### src/rtl/if_id_buffer.sv
// Two-entry fetch/decode skid FIFO with branch flush and HALT freeze.
// Optional decode-starvation counter enabled by defining IFID_BUBBLE_COUNT_EN.
module if_id_buffer #(
    parameter int unsigned            DATA_WIDTH  = 16,
    parameter logic [DATA_WIDTH-1:0]  NOP_INSTR   = 16'h0000,
    parameter logic [3:0]             HALT_OPCODE = 4'hF
) (
    input  logic                  clock,
    input  logic                  reset,
    input  logic                  in_valid,
    input  logic [DATA_WIDTH-1:0] in_instruction,
    input  logic [DATA_WIDTH-1:0] in_pc_plus2,
    output logic                  in_ready,
    output logic                  out_valid,
    output logic [DATA_WIDTH-1:0] out_instruction,
    output logic [DATA_WIDTH-1:0] out_pc_plus2,
    input  logic                  out_ready,
    input  logic                  flush,
    output logic                  halted
`ifdef IFID_BUBBLE_COUNT_EN
    ,
    output logic [15:0]           bubble_count
`endif
);

    localparam int unsigned DEPTH   = 2;
    localparam int unsigned CNT_W   = 2;
    localparam int unsigned BUBBLE_W = 16;

    typedef enum logic {
        ST_RUN    = 1'b0,
        ST_HALTED = 1'b1
    } state_e;

    state_e                state_q, state_d;
    logic [DATA_WIDTH-1:0] instr_q [DEPTH];
    logic [DATA_WIDTH-1:0] instr_d [DEPTH];
    logic [DATA_WIDTH-1:0] pc_q    [DEPTH];
    logic [DATA_WIDTH-1:0] pc_d    [DEPTH];
    logic                  rd_ptr_q, rd_ptr_d;
    logic                  wr_ptr_q, wr_ptr_d;
    logic [CNT_W-1:0]      count_q, count_d;
    logic                  push, pop;

    // Handshakes depend only on registered state, never on in_valid.
    assign in_ready  = (count_q != CNT_W'(DEPTH)) && (state_q == ST_RUN);
    assign out_valid = (count_q != CNT_W'(0));
    assign halted    = (state_q == ST_HALTED);
    assign push      = in_valid && in_ready;
    assign pop       = out_valid && out_ready;

    assign out_instruction = out_valid ? instr_q[rd_ptr_q] : NOP_INSTR;
    assign out_pc_plus2    = out_valid ? pc_q[rd_ptr_q]    : DATA_WIDTH'(0);

    always_ff @(posedge clock or negedge reset) begin
        if (!reset) begin
            state_q  <= ST_RUN;
            rd_ptr_q <= 1'b0;
            wr_ptr_q <= 1'b0;
            count_q  <= CNT_W'(0);
            for (int i = 0; i < DEPTH; i++) begin
                instr_q[i] <= DATA_WIDTH'(0);
                pc_q[i]    <= DATA_WIDTH'(0);
            end
        end else begin
            state_q  <= state_d;
            rd_ptr_q <= rd_ptr_d;
            wr_ptr_q <= wr_ptr_d;
            count_q  <= count_d;
            for (int i = 0; i < DEPTH; i++) begin
                instr_q[i] <= instr_d[i];
                pc_q[i]    <= pc_d[i];
            end
        end
    end

    // Flush overrides any same-cycle push or pop and releases a halt.
    always_comb begin
        state_d  = state_q;
        rd_ptr_d = rd_ptr_q;
        wr_ptr_d = wr_ptr_q;
        count_d  = count_q;
        for (int i = 0; i < DEPTH; i++) begin
            instr_d[i] = instr_q[i];
            pc_d[i]    = pc_q[i];
        end

        if (flush) begin
            state_d  = ST_RUN;
            rd_ptr_d = 1'b0;
            wr_ptr_d = 1'b0;
            count_d  = CNT_W'(0);
        end else begin
            if (push) begin
                instr_d[wr_ptr_q] = in_instruction;
                pc_d[wr_ptr_q]    = in_pc_plus2;
                wr_ptr_d          = ~wr_ptr_q;
                if (in_instruction[15:12] == HALT_OPCODE) begin
                    state_d = ST_HALTED;
                end
            end
            if (pop) begin
                rd_ptr_d = ~rd_ptr_q;
            end
            case ({push, pop})
                2'b10:   count_d = count_q + CNT_W'(1);
                2'b01:   count_d = count_q - CNT_W'(1);
                default: count_d = count_q;
            endcase
        end
    end

`ifdef IFID_BUBBLE_COUNT_EN
    logic [BUBBLE_W-1:0] bubble_q, bubble_d;

    // Saturating count of cycles where decode wanted work but none was ready.
    always_comb begin
        bubble_d = bubble_q;
        if (out_ready && !out_valid && (bubble_q != {BUBBLE_W{1'b1}})) begin
            bubble_d = bubble_q + BUBBLE_W'(1);
        end
    end

    always_ff @(posedge clock or negedge reset) begin
        if (!reset) begin
            bubble_q <= BUBBLE_W'(0);
        end else begin
            bubble_q <= bubble_d;
        end
    end

    assign bubble_count = bubble_q;
`endif

endmodule

### config.mk
export PLATFORM = ihp-sg13g2
export DESIGN_NAME = if_id_buffer
export DESIGN_NICKNAME = d
export VERILOG_FILES = /design/src/rtl/if_id_buffer.sv
export SDC_FILE = /design/constraint.sdc
export NUM_CORES = 1
export LEC_CHECK = 0
export BUFFER_PORTS_ARGS = -buffer_cell sg13g2_buf_2
export CORE_MARGIN = 20
export CORE_UTILIZATION = 40
export DETAILED_ROUTE_END_ITERATION = 8
export GPL_TIMING_DRIVEN = 0
export PLACE_DENSITY_LB_ADDON = 0.12
export SETUP_SLACK_MARGIN = 0.05
export SYNTH_ARGS = -nofsm -noshare
export SYNTH_HDL_FRONTEND = slang
export SYNTH_SLANG_ARGS = --single-unit
### constraint.sdc
create_clock -name clock -period 3.05 [get_ports clock]
set_input_delay 0.61 -clock clock [delete_from_list [all_inputs] [get_ports clock]]
set_output_delay 0.61 -clock clock [all_outputs]
set_load 0.01 [all_outputs]
Word level (Yosys, flattened, before mapping)
Index checks and enable logic that the tools add are counted.
- input port bits: 37
- memory bits (read-only): 0
- memories: 0
- latch bits: 0
- register bits: 69
- word-level logic and storage cells: 55
- output and inout port bits: 35
- memory bits (writable): 0
- divide/modulo/power cells: 0
- reductions and logical operators: 11
- add/subtract/negate cells: 2
- equality and inequality tests: 4
- multipliers: 0
- bitwise logic cells: 6
- shift operators: 0
- muxes and demuxes: 21
- magnitude comparators: 3
- operators with widths (operator ; number):
    $mux W16 ; 9
    $bwmux W32 ; 2
    $demux W16 S1 ; 1
    $reduce_bool A2 Y1 ; 4
    $mux W1 ; 7
    $eq A4 B4 Y1 const B ; 1
    $ge A2 B2 Y1 const B ; 2
    $logic_and A1 B1 Y1 ; 4
    $not A1 Y1 ; 4
    $not A1 Y2 ; 2
    $pmux W2 S2 ; 1
    $reduce_and A2 Y1 ; 2
    $reduce_bool A3 Y1 ; 1
    $add A2 B1 Y2 const B ; 1
    $eq A2 B1 Y1 const B ; 1
    $eq A2 B2 Y1 const B ; 1
    $lt A2 B1 Y1 const B ; 1
    $mux W2 ; 1
    $ne A2 B2 Y1 const B ; 1
    $sub A2 B1 Y2 const B ; 1

Longest topological paths before layout
Gate-level depths: netlist of the first run.
- depth in word-level cells: 6
- depth in mapped cells: 4
- gate-level depth less buffers: 3

Worst setup path after synthesis of the first run
No wires, ideal clock.
- path kind: input-to-reg
- start point: input flush
- end point: register instr_q[10] in the netlist's numbering
- required time: 2928 ps
- buffers on the path: 1
- path slack: 1593 ps
- arrival: 1336 ps
- stages: 4
- setup time: 122 ps
- path through: nand2b_1 > nor4_2 > buf_8 > mux2_1
- word-level cells in the longest chain between the ends: 2
- ends and longest elaborated chain (what ; line ; RTL):
    start, declared ; 18 ; input logic flush,
    $not A1 Y1 (no source line) ; - ;
    $reduce_and A2 Y1 (no source line) ; - ;
    end signal, assigned by index ; 71 ; instr_q[i] <= instr_d[i];
    end, declared ; 36 ; logic [DATA_WIDTH-1:0] instr_q [DEPTH];
No other way between the ends.
A chain may end at the register's enable or synchronous reset.

Worst setup path after layout of the first run
- start point: register rd_ptr_q
- end point: output out_instruction[6]
- word-level cells in the longest chain between the ends: 5
- ends and longest elaborated chain (what ; line ; RTL):
    start, declared ; 40 ; logic rd_ptr_q, rd_ptr_d;
    start signal, assigned ; 67 ; rd_ptr_q <= rd_ptr_d;
    $not A1 Y2 (implied by the code) ; 52 ; assign out_instruction = out_valid ? instr_q[rd_ptr_q] : NOP_INSTR;
    $mux W16 (implied by the code) (3 in a row) ; 52 ;
    $mux W16 ; 52 ;
    end, declared ; 15 ; output logic [DATA_WIDTH-1:0] out_instruction,
No other way between the ends. The select of a mux whose other input is x is not followed.

==> impl_metrics.json, run 1 <==
{
  "final_common_cell": "buf_2",
  "cts.clk_slew.worst_paths_ns": 0.03,
  "place_inst": 375,
  "rows": 31,
  "hp-start": "pc_q[17]",
  "cts_tree": "done",
  "end_kind": "output pin",
  "status": "complete, but fails checks",
  "crit_start": "rd_ptr_q",
  "hold-path-endpoint": "pc_q[17]",
  "layout-drive-gt1-share_pct": 24.1,
  "setup_viol": 0,
  "cts_sinks": 69,
  "r2r_start": "count_q[1]",
  "min_path_cells": 1,
  "initial_core_util_pct": 41.5,
  "ys_seq_elements": 69,
  "hold_viol_final": 0,
  "grt_pass1_vias": 2666,
  "ys_warn_count": 1,
  "fin_crit_ns": 2.04,
  "path_cells": "buf_1 -> buf_1 -> buf_1 -> buf_1 -> nand2_1 -> a21oi_1 -> buf_2",
  "diodes": 0,
  "tns_ns": 0,
  "synthCells": 276,
  "die_height_um": 161,
  "finalCritPeriodShare_pct": 66.7,
  "max_freq_mhz": 491,
  "r2r_end": "instr_q[31]",
  "cts_resized": 0,
  "die_area_mm2": 0.0260,
  "slowest_stage": "buf_1",
  "ys_seq_area_share_pct": 57.4,
  "cap_violations": 0,
  "ant_nets": 0,
  "wl_um": 11700,
  "cts_root_buf": "buf_4",
  "crit_arrival_ns": 1.43,
  "critPathKind": "flop to output pin",
  "taps": 0,
  "crit_family": "buffers and inverters",
  "critPathMaxFanout": 8,
  "ys_types": 20,
  "drc": 0,
  "start_kind": "flop",
  "wl_per_cell_um": 29.1,
  "leakagePower_uw": 0.482,
  "nets": 431,
  "fin_ws_ns": 1.01,
  "syn_area_mm2": 0.00589,
  "r2r_cells": 5,
  "cts.path.max_buffers": 2,
  "track_usage_pct": 6.31,
  "drv_fanout": 1,
  "nFillCells": 808,
  "area_growth_pct": 22.1,
  "avgSynthCellArea_um2": 21.3,
  "slew_headroom_pct": 80.8,
  "final_cell_mix": "buf_2 (71), dfrbpq_1 (69), mux2_1 (64)",
  "postCtsSetupBuffers": 0,
  "first_pass_iters": 4,
  "worstPathBufferInverterCount": 5,
  "violations": "fanout limit",
  "fin_cells": 403,
  "grt_pass1_wl_um": 18000,
  "cts_buffers": 17,
  "ctsHtreeMaxLevel": 4,
  "cp_common_cell": "buf_1",
  "required_ns": 2.44,
  "vias_per_cell": 5.76,
  "cellPowerDensity_mw_per_mm2": 357,
  "r2r_slack_ns": 1.50,
  "drt_iter0_drc": 87,
  "drv_slew": 0,
  "gp_congestion": 0.505,
  "grt_overflow": 0,
  "insertion_delay_ns": 0.33,
  "fin_worst_skew_ns": 0.00390,
  "pre_cts_ws_ns": 1.01,
  "holdBufCountCts": 0,
  "grt_max_degree": 17,
  "rsz0062_at_grt": "false",
  "tightest_slew_ns": 0.481,
  "hpwl_um": 9030,
  "cpPeakStageDelay_ns": 0.20,
  "chipWidth_um": 161,
  "io_buffers": 71,
  "synth_nets": 313,
  "antenna_found_initial": 0,
  "io_pins": 72,
  "vias": 2320,
  "hold_path_class": "flop to flop",
  "ir_worst_vdd_v": 0.00412,
  "core-area_mm2": 0.0142
}
-- worst max path at each step --
stage	slack, ns	end	cells after the start
global placement	1.30	pc_q[1]	1
floorplan	1.59	instr_q[10]	4
detailed placement	1.01	pc_q[29]	6
CTS	0.97	out_instruction[13]	7
global route	0.84	out_pc_plus2[6]	7
finish	1.01	out_instruction[6]	7
-- cells in the mapped netlist (all sizes together) --
| cell | count | area share, % |
|---|---|---|
| dfrbpq | 69 | 57 |
| mux2 | 64 | 20 |
| a21oi | 36 | 5.5 |
| nand2b | 34 | 5.2 |
| nand2 | 32 | 3.9 |
| buf | 16 | 3.6 |
| inv | 4 | 0.37 |
| nor2b | 4 | 0.68 |
| o21ai | 4 | 0.62 |
| nor2 | 3 | 0.37 |
| nand3b | 2 | 0.43 |
| nor4 | 2 | 0.74 |
| a21o | 1 | 0.22 |
| a22oi | 1 | 0.18 |
| and4 | 1 | 0.25 |
| or2 | 1 | 0.15 |
| or3 | 1 | 0.22 |
| xor2 | 1 | 0.25 |
-- flip-flops by register name, summed over array words and instances, names as in the netlist --
signal	count
count_q	2
halted	1
instr_q	32
pc_q	32
rd_ptr_q	1
wr_ptr_q	1
-- kinds of logic after synthesis --
kind of cell	Yosys count	synth area share, %
buffers and inverters	20	4.01
multiplexers	64	19.7
flip-flops	69	57.4
XOR/XNOR	1	0.247
AO/OA/AOI/OAI	42	6.57
AND/OR/NAND/NOR	80	12.0
-- routing by layer --
layer / up-vias / global-route usage (%) / routed length, um
Metal1: 1252 / - / -
Metal4: 0 / 0 / 39
Metal5: - / 0 / 0
Metal3: 6 / 11.0 / 5680
Metal2: 1062 / 14.6 / 6010
-- through the flow --
| stage | utilization (%) | hold slack [ns] | cell area, um^2 | power (uW) |
|---|---|---|---|---|
| final | 50.7 | 0.317 | 7190 | 2560 |
| after global routing | 50.7 | 0.323 | 7190 | 2660 |
| after CTS | 50.7 | 0.319 | 7190 | 2580 |
| after detailed placement | 47.5 | 0.310 | 6730 | 1920 |
| after global placement | 46.1 | 0.308 | 6530 | 1900 |
| after floorplan | - | 0.299 | 5890 | 1780 |
-- power by group --
part | internal, uW | switching (uW)
sequential | 1500 | 73.0
combinational | 196 | 134
clock | 405 | 252
-- worst reg2reg max path: cells and delay by family (launching register included) --
kind	cells	stage delay (ns)
DFF	1	0.21
muxes	1	0.22
buffers and inverters	2	0.43
and+or+nand+nor	2	0.58
-- cell type report --
class                           count  area [um^2]  share of cell area (%)
Buffer                             16          214                    2.98
Multi-Input combinational cell    187         2270                    31.6
Inverter                            4         21.8                   0.303
Clock inverter                     11         59.9                   0.833
Timing Repair Buffer               99          847                    11.8
Clock buffer                       17          392                    5.45
Sequential cell                    69         3380                    47.0
(Power assumes the default switching activity.)
==> inputs of run 2 (changes only) <==
==> constraint.sdc (replaced) <==
create_clock -name clock -period 1.99 [get_ports clock]
set_input_delay 0.398 -clock clock [delete_from_list [all_inputs] [get_ports clock]]
set_output_delay 0.398 -clock clock [all_outputs]
set_load 0.01 [all_outputs]
==> run 2 against run 1 <==
Net effect:
- the run still ends with fanout limit unresolved
- routed wire length about the same
- total power increased by 53%
- die area is the same
- sequential share of layout area is essentially flat
- critical endpoint unchanged
==> impl_metrics.json, run 2 (synthesis gave the netlist of run 1 again) <==
{
  "wl_per_cell_um": 29.1,
  "cts_buffers": 17,
  "insertion_delay_ns": 0.33,
  "holdBufCountCts": 0,
  "r2r_cells": 5,
  "leakagePower_uw": 0.481,
  "drv_fanout": 1,
  "power_frac_clock_pct": 25.7,
  "tns_ns": 0,
  "gp_congestion": 0.505,
  "wl_um": 11700,
  "wl_metal3_um": 5680,
  "vias": 2321,
  "crit_arrival_ns": 1.36,
  "start_kind": "flop",
  "io_pins": 72,
  "place_inst": 375,
  "max_freq_mhz": 567,
  "track_usage_pct": 6.31,
  "p_seq_share_pct": 61.5,
  "drc": 0,
  "cp_num_cells": 7,
  "wl_metal2_um": 6010,
  "cpPeakStageDelay_ns": 0.20,
  "critPathMaxFanout": 8,
  "cts.clk_slew.worst_paths_ns": 0.03,
  "final_common_cell": "buf_2",
  "io_buffers": 71,
  "rows": 31,
  "finalCritPeriodShare_pct": 88.6,
  "slew_headroom_pct": 80.8,
  "worstPathBufferInverterCount": 5,
  "routed-wl-metal4_um": 44,
  "fin_worst_skew_ns": 0.00350,
  "ant_nets": 0,
  "cts_tree": "done",
  "diodes": 0,
  "cellPowerDensity_mw_per_mm2": 547,
  "area_growth_pct": 22.2,
  "die_area_mm2": 0.0260,
  "chipWidth_um": 161,
  "required_ns": 1.59,
  "cts_root_buf": "buf_4",
  "hold_viol_final": 0,
  "fin_cells": 403,
  "switchingPower_uw": 704,
  "min_path_cells": 2,
  "core-area_mm2": 0.0142,
  "critPathKind": "flop to output pin",
  "rsz0062_at_grt": "false",
  "cp_common_cell": "buf_1",
  "hpwl_um": 9030,
  "setup_viol": 0,
  "tightest_slew_ns": 0.481,
  "ir_worst_vdd_v": 0.00632,
  "first_pass_iters": 4,
  "antenna_found_initial": 0,
  "fin_crit_ns": 1.76,
  "initial_core_util_pct": 41.5,
  "final_cell_mix": "buf_2 (72), dfrbpq_1 (69), mux2_1 (64)",
  "grt_pass1_vias": 2666,
  "drv_slew": 0,
  "grt_overflow": 0,
  "crit_family": "buffers and inverters",
  "taps": 0,
  "end_kind": "output pin",
  "grt_max_degree": 17,
  "layout-drive-gt1-share_pct": 24.6,
  "hold_path_class": "input pin to flop",
  "violations": "fanout limit",
  "die_height_um": 161,
  "path_cells": "buf_1 -> buf_2 -> buf_1 -> buf_1 -> nand2_1 -> a21oi_1 -> buf_2",
  "cap_violations": 0,
  "ctsHtreeMaxLevel": 4,
  "cts.path.max_buffers": 2,
  "grt_pass1_wl_um": 18000,
  "intPower_uw": 3230,
  "nets": 431,
  "drt_iter0_drc": 85,
  "vias_per_cell": 5.76,
  "swShare_pct": 17.9,
  "slowest_stage": "buf_1",
  "top_regs": "instr_q x32, pc_q x32, count_q x2",
  "cts_sinks": 69,
  "status": "complete, but fails checks",
  "comb_power_share_pct": 12.9
}
-- run 2: cell types whose count changed in the layout (fill, tap and decap cells not counted) --
cell    change
nor2_1      -1
buf_2       +1
buf_1       -1
nor2_2      +1
-- run 2: layer usage --
layer	vias to the layer above	global-route usage [%]	share of wire, %
Metal1	1252	-	-
Metal2	1060	14.6	51
Metal3	9	11.0	48
Metal4	0	0	0.38
Metal5	-	0	0
-- run 2: what timing repair did --
action | 4_1_cts | 5_1_grt
setup buffers | 0 | 0
resized for setup | 0 | 2
endpoints found under the setup margin | 0 | 28
-- run 2: cell type report --
type	instances	area (um^2)
plain buffers	16	214
clock buffers	17	392
clock inverters	11	59.9
fillers	809	6980
inverters	4	21.8
multi-input cells	187	2270
flip-flops and latches	69	3380
repair buffers	99	849
-- run 2: power by group through the flow --
| stage | Clock, uW | Sequential [uW] | Combinational, uW |
|---|---|---|---|
| floorplan | 0 | 2400 | 338 |
| global placement | 0 | 2430 | 486 |
| detailed placement | 0 | 2430 | 510 |
| CTS | 1030 | 2410 | 513 |
| global route | 1080 | 2440 | 560 |
| finish | 1010 | 2420 | 506 |
-- run 2: final timing paths --
check / from / endpoint / slack (ns)
min in group asynchronous: reset / pc_q[24] / 0.55
worst min-delay path: flush / count_q[0] / 0.24
worst max register to register: count_q[1] / instr_q[31] / 0.43
worst max-delay path: rd_ptr_q / out_instruction[6] / 0.23
max in group asynchronous: reset / pc_q[8] / 1.03
worst min register to register: instr_q[1] / instr_q[1] / 0.32
-- run 2: stage by stage --
step / cell area [um^2] / setup WS (ns) / power (uW) / util, % / hold WS (ns)
3_5_place_dp: 6730 / 0.166 / 2940 / 47.5 / 0.310
2_1_floorplan: 5890 / 0.745 / 2730 / - / 0.299
6_report: 7190 / 0.228 / 3930 / 50.7 / 0.237
5_1_grt: 7190 / 0.0669 / 4080 / 50.7 / 0.225
4_1_cts: 7190 / 0.119 / 3960 / 50.7 / 0.223
3_3_place_gp: 6530 / 0.449 / 2910 / 46.1 / 0.308
-- run 2: worst reg2reg max path, stage delays in order (launching register included) --
cell,delay (ns)
dfrbpq_1,0.21
nor2b_2,0.15
nor4_2,0.43
buf_8,0.19
buf_1,0.25
mux2_1,0.22
==> inputs of run 3 (changes only) <==
--- a/config.mk
+++ b/config.mk
@@ -10,7 +10,6 @@
 export CORE_UTILIZATION = 40
 export DETAILED_ROUTE_END_ITERATION = 8
 export GPL_TIMING_DRIVEN = 0
-export PLACE_DENSITY_LB_ADDON = 0.12
 export SETUP_SLACK_MARGIN = 0.05
 export SYNTH_ARGS = -nofsm -noshare
 export SYNTH_HDL_FRONTEND = slang
==> run 3 against run 2 <==
Net effect:
- the run still ends with fanout limit unresolved
- sequential share of layout area rose by 0.059 points
- setup slack got worse by 0.031 ns
- sequential power barely moved
- register-to-register slack improved by 0.03 ns
- worst hold slack got worse by 0.0059 ns
- count of clock-buffer cells in the layout did not move
==> impl_metrics.json, run 3 (synthesis gave the netlist of run 1 again) <==
{
  "status": "complete, but fails checks",
  "violations": "fanout limit",
  "swShare_pct": 18.3,
  "area_growth_pct": 22.0,
  "diodes": 0,
  "cap_violations": 0,
  "top_regs": "instr_q x32, pc_q x32, count_q x2",
  "fin_worst_skew_ns": 0.00367,
  "postCtsSetupBuffers": 0,
  "tightest_slew_ns": 0.436,
  "p_seq_share_pct": 61.2,
  "r2r_slack_ns": 0.46,
  "r2r_end": "instr_q[16]",
  "grt_max_degree": 17,
  "antenna_found_initial": 0,
  "nFillCells": 804,
  "total_power_uw": 3950,
  "slowest_stage": "dfrbpq_1",
  "r2r_start": "count_q[0]",
  "layout-drive-gt1-share_pct": 25.4,
  "metal4_usage_pct": 0,
  "cts_tree": "done",
  "busiest_layer": "Metal2",
  "cts.path.max_buffers": 2,
  "hold-path-endpoint": "count_q[0]",
  "required_ns": 1.59,
  "critPathMaxFanout": 8,
  "tns_ns": 0,
  "rsz0062_at_grt": "false",
  "ctsHtreeMaxLevel": 4,
  "min_path_cells": 2,
  "regArea_mm2": 0.00338,
  "hpwl_um": 9390,
  "gp_congestion": 0.510,
  "fin_crit_ns": 1.79,
  "grt_overflow": 0,
  "grt_pass1_wl_um": 18600,
  "rows": 31,
  "grt_pass1_vias": 2632,
  "wl_um": 12200,
  "track_usage_pct": 6.56,
  "taps": 0,
  "cellPowerDensity_mw_per_mm2": 550,
  "drv_fanout": 1,
  "cts_root_buf": "buf_4",
  "wl_per_cell_um": 30.4,
  "slew_headroom_pct": 82.6,
  "die_height_um": 161,
  "hold_path_class": "input pin to flop",
  "start_kind": "flop",
  "end_kind": "output pin",
  "max_freq_mhz": 558,
  "place_inst": 373,
  "first_pass_iters": 4,
  "path_cells": "buf_1 -> buf_1 -> buf_1 -> buf_1 -> nand2b_1 -> a21oi_1 -> buf_2",
  "cts_sinks": 69,
  "ir_worst_vdd_v": 0.0104,
  "leakagePower_uw": 0.483,
  "hp-start": "flush",
  "vias": 2385,
  "io_buffers": 71,
  "cpPeakStageDelay_ns": 0.18,
  "vias_per_cell": 5.95,
  "core-area_mm2": 0.0142,
  "final_cell_mix": "buf_2 (75), dfrbpq_1 (69), mux2_1 (64)",
  "chipWidth_um": 161,
  "cts_buffers": 17,
  "finalCritPeriodShare_pct": 90.1,
  "die_area_mm2": 0.0260,
  "r2r_cells": 5,
  "initial_core_util_pct": 41.5,
  "use_metal2_pct": 16.3,
  "final_common_cell": "buf_2",
  "io_pins": 72,
  "fin_cells": 401,
  "crit_arrival_ns": 1.39,
  "cts.clk_slew.worst_paths_ns": 0.03,
  "insertion_delay_ns": 0.33,
  "comb_power_share_pct": 12.9,
  "setup_viol": 0,
  "drv_slew": 0,
  "drc": 0,
  "multi_input_area_mm2": 0.00227,
  "ant_nets": 0,
  "switchingPower_uw": 724,
  "drt_iter0_drc": 136,
  "use_metal3_pct": 10.7,
  "hold_viol_final": 0,
  "power_frac_clock_pct": 25.9,
  "intPower_uw": 3230,
  "critPathKind": "flop to output pin",
  "nets": 429,
  "cp_common_cell": "buf_1"
}
## run 3: layer usage
layer,part of all wire (%),wire length [um]
Metal2,53,6500
Metal3,45,5550
Metal4,1.2,144
Metal5,0,0
## run 3: layout make-up
type | count | share of cell area, %
clock inverter | 11 | 0.834
sequential | 69 | 47.1
clock buffer | 17 | 5.46
multi-input combinational | 187 | 31.7
timing repair buffer | 97 | 11.7
buffer | 16 | 2.98
inverter | 4 | 0.303
## run 3: worst max-delay path by stage
stage                        start                   to
after global placement       reset             pc_q[17]
after CTS                 rd_ptr_q     out_pc_plus2[11]
final                     rd_ptr_q  out_instruction[14]
after floorplan              flush          instr_q[16]
after global routing      rd_ptr_q  out_instruction[14]
after detailed placement     flush          instr_q[16]
## run 3: metrics by stage
stage	setup WS (ns)	cell area (um^2)	hold slack [ns]	utilization, %
final	0.197	7180	0.231	50.7
after CTS	0.0933	7170	0.218	50.6
after floorplan	0.745	5890	0.299	-
after global placement	0.485	6530	0.308	46.1
after detailed placement	0.190	6720	0.309	47.4
after global routing	0.0648	7180	0.208	50.7
## run 3: what timing repair did
action,in CTS,in global routing
gates resized for setup,0,5
hold buffers,0,0
endpoints found under the setup margin,0,23
## run 3: power groups by stage
stage	Clock (uW)	Sequential, uW	Combinational [uW]
after floorplan	0	2400	338
after global placement	0	2430	481
after detailed placement	0	2430	514
after CTS	1040	2420	516
after global routing	1090	2440	566
final	1020	2420	511
## run 3: worst max-delay path: cells and delay by family, from the launching register on
family | cells | cell delay, ns
AOI/OAI and AO/OA | 1 | 0.09
and+or+nand+nor | 1 | 0.11
buffers and inverters | 5 | 0.68
DFF | 1 | 0.18
